--- config.mk ---
export PLATFORM = asap7
export DESIGN_NAME = design_select_ctrl
export DESIGN_NICKNAME = d
export VERILOG_FILES = /design/src/rtl/design_select_ctrl.sv
export SDC_FILE = /design/constraint.sdc
export NUM_CORES = 1
export LEC_CHECK = 0
export BUFFER_PORTS_ARGS = -buffer_cell BUFx2_ASAP7_75t_R
export CORE_MARGIN = 2
export CORE_UTILIZATION = 56
export CORNER = TC
export DETAILED_ROUTE_END_ITERATION = 10
export HOLD_SLACK_MARGIN = 15.0
export PLACE_DENSITY_LB_ADDON = 0.12
export SYNTH_ARGS = -nofsm -noshare
export SYNTH_HDL_FRONTEND = slang
export SYNTH_SLANG_ARGS = --single-unit
--- constraint.sdc ---
# times in ps, capacitances in fF
create_clock -name clk -period 260 [get_ports clk]
set_input_delay 0 -clock clk [delete_from_list [all_inputs] [get_ports clk]]
set_output_delay 0 -clock clk [all_outputs]
set_load 0.5 [all_outputs]
--- src/rtl/design_select_ctrl.sv ---
`default_nettype none
// ============================================================================
// design_select_ctrl : break-before-make sequencer for the active design select
// Revision 1.0
// ============================================================================
module design_select_ctrl #(
    parameter int NUM_PROJECTS  = 13,
    parameter int HOLD_CYCLES   = 4,
    parameter int SETTLE_CYCLES = 8,
    parameter int IDX_W         = $clog2(NUM_PROJECTS + 1)
) (
    input  logic                  clk,
    input  logic                  n_rst,
    input  logic                  sel_valid,
    input  logic [IDX_W-1:0]      sel_idx,
    output logic                  sel_ready,
    output logic [NUM_PROJECTS:1] designs_cs,
    output logic [IDX_W-1:0]      active_idx,
    output logic                  busy,
    output logic                  sel_err
);

    localparam int MAX_CYCLES = (HOLD_CYCLES > SETTLE_CYCLES) ? HOLD_CYCLES : SETTLE_CYCLES;
    localparam int CNT_W      = $clog2(MAX_CYCLES + 1);

    localparam logic [CNT_W-1:0] HOLD_INIT   = CNT_W'(HOLD_CYCLES - 1);
    localparam logic [CNT_W-1:0] SETTLE_INIT = CNT_W'(SETTLE_CYCLES - 1);
    localparam logic [IDX_W-1:0] MAX_IDX     = IDX_W'(NUM_PROJECTS);

    typedef enum logic [1:0] {
        IDLE    = 2'd0,
        ISOLATE = 2'd1,
        SWITCH  = 2'd2,
        RELEASE = 2'd3
    } state_t;

    state_t                state, state_nxt;
    logic [IDX_W-1:0]      target, target_nxt;
    logic [CNT_W-1:0]      counter, counter_nxt;
    logic [NUM_PROJECTS:1] cs_nxt;
    logic [NUM_PROJECTS:1] release_mask;
    logic [IDX_W-1:0]      active_nxt;
    logic                  err_nxt;

    always_ff @(posedge clk or negedge n_rst) begin
        if (!n_rst) begin
            state      <= IDLE;
            target     <= '0;
            counter    <= '0;
            designs_cs <= '1;
            active_idx <= '0;
            sel_err    <= 1'b0;
        end else begin
            state      <= state_nxt;
            target     <= target_nxt;
            counter    <= counter_nxt;
            designs_cs <= cs_nxt;
            active_idx <= active_nxt;
            sel_err    <= err_nxt;
        end
    end

    // Only the target's bit is cleared, so at most one design is ever live.
    always_comb begin
        release_mask = '1;
        for (int i = 1; i <= NUM_PROJECTS; i++) begin
            release_mask[i] = (IDX_W'(i) != target);
        end
    end

    always_comb begin
        state_nxt   = state;
        target_nxt  = target;
        counter_nxt = counter;
        cs_nxt      = designs_cs;
        active_nxt  = active_idx;
        err_nxt     = 1'b0;
        case (state)
            IDLE: begin
                if (sel_valid) begin
                    if (sel_idx > MAX_IDX) begin
                        err_nxt = 1'b1;
                    end else begin
                        target_nxt  = sel_idx;
                        cs_nxt      = '1;
                        counter_nxt = HOLD_INIT;
                        state_nxt   = ISOLATE;
                    end
                end
            end
            ISOLATE: begin
                if (counter == '0) begin
                    state_nxt = SWITCH;
                end else begin
                    counter_nxt = counter - CNT_W'(1);
                end
            end
            SWITCH: begin
                // Pads move only while every design is isolated.
                active_nxt = target;
                if (target == '0) begin
                    state_nxt = IDLE;
                end else begin
                    counter_nxt = SETTLE_INIT;
                    state_nxt   = RELEASE;
                end
            end
            RELEASE: begin
                if (counter == '0) begin
                    cs_nxt    = release_mask;
                    state_nxt = IDLE;
                end else begin
                    counter_nxt = counter - CNT_W'(1);
                end
            end
            default: state_nxt = IDLE;
        endcase
    end

    assign sel_ready = (state == IDLE);
    assign busy      = (state != IDLE);

endmodule
`default_nettype wire

# Word-level counts from Yosys, hierarchy flattened
# Cells that the tools add are included.
[op_classes]
add_sub_neg = 1
multipliers = 0
div = 0
order_cmp = 1
n_eq_ne = 22
shift = 0
muxes = 18
bitwise_logic = 1
reduce_logical = 10
[ops]
columns = ["cell", "count"]
rows = [
  ["two-way mux 13 bit", 3],
  ["case mux 13 bit (2 select lines)", 1],
  ["!= test 4 bit, first input constant", 6],
  ["two-way mux 4 bit", 4],
  ["!= test 3 x 4 -> 1 bit, first input constant", 4],
  ["!= test 2 bit, second input constant", 6],
  ["case mux 4 bit (3 select lines)", 1],
  ["AND reduction 4 bit", 3],
  ["two-way mux 2 bit", 5],
  ["zero test 4 bit", 2],
  ["!= test 2 x 4 -> 1 bit, first input constant", 2],
  ["case mux 2 bit (4 select lines)", 1],
  ["equality test 2 bit, second input constant", 2],
  ["> comparator 4 bit, second input constant", 1],
  ["!= test 1 x 4 -> 1 bit, first input constant", 1],
  ["nonzero test 2 bit", 2],
  ["subtractor 4 x 1 -> 4 bit, second input constant", 1],
  ["two-way mux 1 bit", 3],
  ["AND reduction 3 bit", 1],
  ["equality test 2 x 1 -> 1 bit, second input constant", 1],
  ["zero test 2 bit", 1],
  ["OR reduction 2 bit", 1],
  ["inverter 1 bit", 1],
]
[totals]
register_bits = 28
latchBits = 0
ramBits = 0
mem_bits_ro = 0
input_bits = 7
out_inout_bits = 20
wordCells = 59
n_memories = 0

# Depth between registers and ports, before layout
# Gate-level depths: netlist of the first run.
[depth]
word_depth = 4
ltp_mapped = 7
depth_no_buf = 4

# Least setup slack after synthesis of the first run
# Ideal clock, no wire load.
[synth_timing]
path_type = "register -> register"
start = "reg state[1]"
end = "reg designs_cs[1] (netlist bit)"
setup_time_ps = 26.1
arrival_time_ps = 212.9
t_required_ps = 233.9
slack_ps = 20.9
stages_incl_launch_ff = 8
n_path_buf = 3
period_less_slack_ps = 239.1
cell_sequence = "DFFASRHQNx1 > BUFx6f > AND3x1 > BUFx6f > AO32x2 > BUFx6f > AND3x1 > AOI21x1"
[synth_via]
elab_chain_cells = 3
elab_cells_between_ends = 8
classes_between = "eq/ne (4); mux (1); reduce/logical (3)"
[synth_rtl]
columns = ["item", "line", "source"]
rows = [
  ["from (decl)", "37", "state_t state, state_nxt;"],
  ["from (signal assigned)", "54", "state <= state_nxt;"],
  ["equality test 2 bit / zero test 2 bit (equally long branches)", "78", "case (state)"],
  ["!= test 2 bit (no line) / nonzero test 2 bit (equally long branches)", "-", ""],
  ["AND reduction 4 bit (no line)", "-", ""],
  ["to (signal assigned)", "57", "designs_cs <= cs_nxt;"],
  ["to (decl)", "17", "output logic [NUM_PROJECTS:1] designs_cs,"],
]
# Several ways; a longest one is shown, not always the timed one.
# A chain may end at the register's enable or synchronous reset.

# Worst setup path after layout of the first run
[layout_timing]
start = "reg state[0]"
end = "reg designs_cs[5] (netlist bit)"
# The elaborated chain is that of the path after synthesis.

==> results of run 1 <==
[cells by family (layout without fill, tap and decap cells)]
group	Yosys count	after routing	synth area share
other	1	28	0.00211
XOR/XNOR	2	2	0.0154
flip-flops	28	28	0.511
buffers and inverters	34	89	0.0997
AND/OR/NAND/NOR	39	39	0.178
AO/OA/AOI/OAI	34	34	0.193
[final cells by class]
class	count	area, um2
flip-flops and latches	28	10.6
multi-input cells	75	8.03
inverters	27	1.20
fillers	168	6.98
tie cells	28	1.22
clock buffers	4	0.394
well taps	42	1.22
repair buffers	58	4.32
[synth_stat cells]
master        n  area (um2)
BUFx2         1      0.0729
AOI211x1      1       0.175
TIEHIx1       1      0.0437
BUFx6f        4       0.583
AO32x1        1       0.117
AO21x1        3       0.262
DFFASRHQNx1  28        10.6
NAND2x1       7       0.612
OR3x1         3       0.262
XNOR2x2       2       0.321
INVx2         1      0.0583
BUFx4f        1       0.117
OA22x2        1       0.146
AND3x1        9       0.787
AOI22x1       3       0.437
INVx1        26        1.14
AND4x2        4       0.467
NAND3x1       1       0.160
AO32x2        1       0.131
NOR2x1        6       0.525
OAI22x1       1       0.146
OAI21x1       1       0.117
OA21x2        6       0.612
AOI21x1      16        1.87
AND4x1        7       0.714
AND2x2        2       0.175
BUFx4         1       0.102
[per-layer routing]
layer	vias to the layer above	wire (um)	GRT usage
M1	593	-	-
M2	859	134	0.103
M3	106	222	0.108
M4	16	46	0.0181
M5	0	6	0.00910
M6	0	0	0
M7	-	0	0
[sequential cells by signal (all words and copies together), names as in the netlist]
register / count
counter: 4
target: 4
active_idx: 4
designs_cs: 13
state: 2
sel_err: 1
[stage by stage]
step	hold WS [ps]	instance area [um2]	instances
CTS	16.5	26.9	261
finish	26.4	27.0	262
detailed placement	25.2	24.7	232
global placement	24.8	24.7	232
global route	26.3	27.0	262
floorplan	-26.7	21.9	165
[how the worst min path moves through the flow]
stage               start              to  slack [ps]
2_1_floorplan       n_rst  designs_cs[10]         -27
3_3_place_gp   sel_idx[2]         sel_err          25
3_5_place_dp   sel_idx[2]         sel_err          25
4_1_cts        sel_idx[2]       target[2]          17
5_1_grt             n_rst       target[3]          26
6_report            n_rst       target[3]          26
[power breakdown]
part / switching [mW] / internal, mW / leakage (nW)
combinational: 0.131 / 0.115 / 14.2
sequential: 0.0363 / 0.178 / 5.41
clock: 0.0367 / 0.0249 / 0.443
total: 0.204 / 0.318 / 20.1
[tightest hold or removal path: stages]
cell   delay (ps)
BUFx2          13
BUFx2          16
BUFx2          16
BUFx2          16
BUFx2          61
[placed cells by master, fill, tap and decap left out, types with 2 or more instances in the layout]
cell	count
AND2x2	2
AOI21x1	16
AOI22x1	3
AND4x1	7
INVx1	26
AND4x2	4
BUFx2	55
NOR2x1	6
XNOR2x2	2
TIEHIx1	28
DFFASRHQNx1	28
AO21x1	3
OR3x1	3
NAND2x1	7
BUFx3	6
AND3x1	9
OA21x2	6
[what timing repair did]
action | in CTS | in global routing
hold endpoints to repair | 38 | 1
setup buffers | 0 | 0
hold buffers | 25 | 1
==> metrics.txt, run 1 <==
Yosys reg bits 28; Critical Path Fanout Max 13; crit path to designs_cs[5]; crit path DAT 280 ps; Resized cells post-CTS 0; port buffer count 26; Reg2Reg Depth 4; relative max-transition margin 0.564; clock-pin slew on the worst setup and hold paths 47 ps; total CTS buffers 3; register area share after synthesis 0.511; cell family with most CP delay flip-flops; # clock sinks 28; synth unique cells 27; via-per-instance ratio ~6.0; fin util 0.795; H-Tree Depth 1; # setup viols final 0; 1st-iter DRT viols 24; io pins 27; Cell Pwr Density slightly below 20,000 nW/um2; TNS Setup 0 ps; grt total ovfl 0; crit path time final 247 ps; fmax ~4.1 GHz; min-delay worst type input pin to asynchronous set/reset pin; largest net degree at the start of global routing 29; via count between 1,500 and 2,000; Row Count 21; CP startpoint state[0]; GPL Wtd Cong about 0.51; slack of the critical path between 10 and 15 ps; reg2reg end designs_cs[5]; Gate Count Post-Synth 138; critical path class flip-flop to flip-flop; Worst path slowest cell DFFASRHQNx1; pre-CTS setup slack roughly 21 ps; Synth Cell Area 20.8 um2; Final Hold Fails 0; core area 34.0 um2; TritonCTS clock tree built; Post-DRT Antenna Nets 0; unrepaired setup endpoints after global routing no; CP peak stage delay approximately 87 ps; Area Overhead vs Synth 30.1%; worst path bufs/invs 1; die width 10.1 um; Overall Power about 520 uW; final period utilization 0.949; share of cells above drive strength 1 0.359; GRT Overall Usage 0.0492; # diodes 0; R2R Path Start state[0]; worst-margin pin slew ~140 ps; static leakage roughly 20 nW; Root Buffer BUFx2; instance count on the critical path 4; Longest Clk Path Bufs 2; starting density of the core 0.611; Routed WL 409 um; Detail Placement HPWL about 300 um; synth warn 1; Setup crit end kind flip-flop; Final Slew Violations 0; first-pass GRT wire length 660 um; clock latency on the worst-skew pair around 52 ps; Worst Path Required roughly 290 ps; Final Skew roughly 6.4 ps; die area between 100 and 150 um2; Avg Inst Size Synth around 0.15 um2; die height 10.1 um; nets about 230; Critical Path Start Type flip-flop; wire per inst 1.56 um; status completed; drc violations 0; vias in the first global route roughly 1,400; CP Cell Sequence AND3x1 -> BUFx3 -> AOI22x1 -> AOI21x1; Peak VDD IR between 7 and 8 mV; Max Cap Viol 0; r2r setup slk between 10 and 15 ps; drt pass-1 iters 3
(Power assumes the default switching activity.)
==> run 2, diff against run 1 <==
- BUFFER_PORTS_ARGS: -buffer_cell BUFx2_ASAP7_75t_R -> -buffer_cell BUFx4_ASAP7_75t_R
==> run 2 against run 1 <==
Net effect:
- routed wire length down 2.2%
- critical path depth unchanged
- clock skew fell by 1.1 ps
- final area up 1.2%
- combinational power grew 4%
- final cell count shrank 2.3%
- sequential cell count stayed put
- setup slack worse by 3.0 ps
- sequential power hardly changed
- largest power group unchanged
- highest routed layer unchanged
==> metrics.txt, run 2 (synthesized netlist as in run 1, its figures left out) <==
status completed; slack of the critical path 10.2 ps; wire per inst 1.56 um; clock latency on the worst-skew pair approximately 52 ps; gr busiest metal M3; GPL Wtd Cong slightly above 0.5; starting density of the core 0.611; GRT Overall Usage 0.0502; max reg flops 13; fmax between 4 and 5 GHz; Row Count 21; io pins 27; Longest Clk Path Bufs 2; Area Overhead vs Synth 31.6%; TNS Setup 0 ps; # clock sinks 28; via count 1,517; final period utilization 0.961; die area between 100 and 150 um2; unrepaired setup endpoints after global routing no; static leakage 21.8 nW; Routed WL about 400 um; Root Buffer BUFx2; pre-CTS setup slack between 15 and 20 ps; share of cells above drive strength 1 0.341; # setup viols final 0; nets 222; fillcell total 174; drt pass-1 iters 3; # diodes 0; largest net degree at the start of global routing 29; Final Skew between 5 and 6 ps; Detail Placement HPWL 297 um; Setup crit end kind flip-flop; grt M4 use 0.0181; Post-DRT Antenna Nets 0; Max Cap Viol 0; TritonCTS clock tree built; first-pass GRT wire length between 600 and 700 um; clock-pin slew on the worst setup and hold paths approximately 46 ps; Peak VDD IR ~6.3 mV; drc violations 0; port buffer count 26; Final Hold Fails 0; Fin Hold WS around 15 ps; core area about 34 um2; vias in the first global route roughly 1,500; Final Slew Violations 0; relative max-transition margin 0.548; die height between 10 and 15 um; dpl cell area about 25 um2; M3 usage 0.112; post-route cell area roughly 27 um2; 1st-iter DRT viols 35; total CTS buffers 3; Critical Path Start Type flip-flop; largest reg by FF count designs_cs; crit path DAT ~280 ps; min-delay worst type input pin to asynchronous set/reset pin; grt total ovfl 0; GRT M2 Usage 0.100; worst-margin pin slew around 140 ps; most frequent cells in the layout DFFASRHQNx1 (28), TIEHIx1 (28), INVx1 (26), BUFx4 (26), BUFx2 (23); Worst Path Required 293 ps; Cell Pwr Density just under 20,000 nW/um2; critical path class flip-flop to flip-flop; via-per-instance ratio 5.93; crit path time final ~250 ps; die width between 10 and 15 um; Critical Path Fanout Max 13; H-Tree Depth 1
==> run 2: cell count changes in the layout (fill, tap and decap cells not counted) <==
cell and delta:
BUFx4 +26, BUFx2 -32
==> run 2: critical path, cell delays in order (launching register included) <==
cell	delay, ps
DFFASRHQNx1	90
AND3x1	36
BUFx3	27
AOI22x1	49
AOI21x1	25
==> run 2: final timing paths <==
| path | start | endpoint | slack, ps | cells past startpoint |
|---|---|---|---|---|
| min | n_rst | target[2] | 15 | 4 |
| max reg2reg | state[0] | designs_cs[5] | 10 | 4 |
| min reg2reg | counter[3] | counter[3] | 55 | 1 |
| min in group clk | sel_valid | state[0] | 18 | 5 |
| max in group asynchronous | n_rst | designs_cs[13] | 172 | 4 |
| max | state[0] | designs_cs[5] | 10 | 4 |
==> run 2: what timing repair did <==
item                      CTS  global route
hold buffers               20             0
setup buffers               0             0
hold endpoints to repair   38             0
resized for setup           0             0
==> run 2: power breakdown <==
part           leakage (nW)  internal, mW  switching, mW  total (mW)
Clock                 0.443        0.0249         0.0369      0.0618
Sequential             5.41         0.178         0.0364       0.214
Combinational          15.9         0.128          0.128       0.256
==> run 2: cell type report <==
cell class                      instances  area [um2]  share of cell area
Inverter                               27        1.20              0.0438
Multi-Input combinational cell         75        8.03               0.294
Timing Repair Buffer                   52        4.64               0.170
Tie cell                               28        1.22              0.0448
Sequential cell                        28        10.6               0.388
Clock buffer                            4       0.394              0.0144
Tap cell                               42        1.22              0.0448
==> run 2: layer usage <==
| metal | routed length [um] | up-vias |
|---|---|---|
| M7 | 0 | - |
| M6 | 0 | 0 |
| M5 | 6 | 0 |
| M4 | 39 | 16 |
| M3 | 215 | 84 |
| M2 | 139 | 836 |
| M1 | - | 581 |
==> run 2: through the flow <==
stage                     instances   util  total power, mW
final                           256  0.804            0.532
after global routing            256  0.804            0.553
after CTS                       256  0.804            0.532
after detailed placement        232  0.749            0.463
after global placement          232  0.749            0.459
after floorplan                 165      -            0.406
==> run 3, diff against run 2 <==
- PLACE_DENSITY: unset -> 0.86
- PLACE_DENSITY_LB_ADDON: 0.12 -> unset
==> run 3 against run 2 <==
Net effect:
- via count decreased by 1.9%
- total power down 3.3%
- sequential share of layout area grew 0.25 points
- die area is the same
- final area down 0.64%
- combinational power about the same
- global-route usage fell by 0.084 points
- register-to-register slack improved by 3 ps
- hold slack better by 2.6 ps
- first-iteration DRC count up 26%
- largest cell class unchanged
- largest power group unchanged
==> metrics.txt, run 3 (synthesized netlist as in run 1, its figures left out) <==
Psw about 200 uW; clock power share 0.090; Post-DRT Antenna Nets 0; TritonCTS clock tree built; Worst Path Required approximately 300 ps; worst-margin pin slew 138 ps; H-Tree Depth 1; R2R Path Start state[0]; CP peak stage delay around 86 ps; Critical Path Start Type flip-flop; Critical Path Fanout Max 6; Cells after DPL between 200 and 250; TNS Setup 0 ps; max reg flops 13; Hold Path Depth 5; # clock sinks 28; CP Cell Sequence AND3x1 -> BUFx3 -> NAND2x1 -> NAND2x1 -> OA21x2 -> BUFx2; Routed WL 391 um; static leakage 21.5 nW; # setup viols final 0; die area between 100 and 150 um2; Non-Filler Instances 255; Seq pwr share 0.417; Worst Min Path Start sel_idx[1]; grt total ovfl 0; Worst path slowest cell DFFASRHQNx1; Fin Hold WS ~18 ps; port buffer count 26; min-delay worst type input pin to flip-flop; drc violations 0; Most common cell on crit path NAND2x1; GPL Wtd Cong ~0.50; critical path class flip-flop to flip-flop; starting density of the core 0.611; die height approximately 10 um; Post-CTS Setup Bufs 0; clock latency on the worst-skew pair around 50 ps; vias in the first global route 1,414; Peak VDD IR around 6.7 mV; clock-pin slew on the worst setup and hold paths between 40 and 50 ps; Final Slew Violations 0; via count around 1,500; die width between 10 and 15 um; total CTS buffers 3; Longest Clk Path Bufs 2; Final Hold Fails 0; crit path time final about 250 ps; CP startpoint state[0]; crit path DAT approximately 290 ps; Root Buffer BUFx2; unrepaired setup endpoints after global routing no; Sw Share 0.383; Detail Placement HPWL between 300 and 400 um; Area Overhead vs Synth 30.8%; io pins 27; Cell Pwr Density between 15,000 and 20,000 nW/um2; fin util 0.799; Setup crit end kind flip-flop; r2r setup slk 13 ps; reg2reg end target[0]; most frequent cells in the layout DFFASRHQNx1 (28), TIEHIx1 (28), INVx1 (26), BUFx4 (26), BUFx2 (23); largest net degree at the start of global routing 29; share of cells above drive strength 1 0.338; status completed; Power Internal 318 uW; Row Count 21; 1st-iter DRT viols 44; Reg2Reg Depth 6; fmax 4.05 GHz; wire per inst about 1.5 um; relative max-transition margin 0.568; hold path endpoint state[0]; core area 34.0 um2; first-pass GRT wire length approximately 660 um; combinational power share 0.493; largest reg by FF count designs_cs; # diodes 0; Max Cap Viol 0; nets between 200 and 250; Final Skew approximately 4.8 ps; GRT Overall Usage 0.0494; final period utilization 0.950; drt pass-1 iters 2; via-per-instance ratio a little under 6
==> run 3: changes by cell type in the layout (fill, tap and decap cells not counted) <==
cell | previous run | this run
BUFx8 | 1 | 0
==> run 3: final cells by class <==
class / instances / area, um2
tap: 42 / 1.22
timing repair buffer: 52 / 4.64
tie: 28 / 1.22
sequential: 28 / 10.6
inverter: 27 / 1.20
multi-input combinational: 75 / 8.03
clock buffer: 3 / 0.219
fill: 173 / 6.84
==> run 3: metrics by stage <==
stage	total power, mW	cell area (um2)	setup WS (ps)
2_1_floorplan	0.406	21.9	20.9
3_3_place_gp	0.458	25.5	25.5
3_5_place_dp	0.463	25.5	21.4
4_1_cts	0.517	27.1	15.0
5_1_grt	0.536	27.1	5.42
6_report	0.515	27.1	13.0
==> run 3: timing repair <==
action | in CTS | in global routing
hold buffers | 20 | 0
hold endpoints to repair | 38 | 0
gates resized for setup | 0 | 0
==> run 3: how the worst max path moves through the flow <==
stage	endpoint	slack, ps	depth (start not counted)
detailed placement	designs_cs[4]	21	4
CTS	designs_cs[4]	15	4
global placement	designs_cs[4]	25	4
finish	target[0]	13	6
global route	designs_cs[11]	5	4
floorplan	designs_cs[1]	21	7
==> run 3: worst max-delay path: cells and delay by family (launching register included) <==
family / cells / cell delay [ps]
compound gates: 1 / 23
buf+inv: 2 / 45
flops: 1 / 86
simple gates: 3 / 81
==> run 3: power by group through the flow <==
stage / combinational, mW / clock, mW / sequential (mW)
after floorplan: 0.194 / 0 / 0.213
after global placement: 0.240 / 0 / 0.218
after detailed placement: 0.244 / 0 / 0.219
after CTS: 0.255 / 0.0473 / 0.214
after global routing: 0.269 / 0.0510 / 0.217
final: 0.254 / 0.0466 / 0.214
==> run 3: routing by layer <==
| metal | wire length, um | vias to the layer above | share of wire | global-route usage |
|---|---|---|---|---|
| M7 | 0 | - | 0 | 0 |
| M6 | 0 | 0 | 0 | 0 |
| M3 | 209 | 96 | 0.53 | 0.106 |
| M1 | - | 580 | - | - |
| M2 | 135 | 796 | 0.35 | 0.104 |
| M5 | 8 | 0 | 0.020 | 0.0128 |
| M4 | 38 | 16 | 0.097 | 0.0173 |
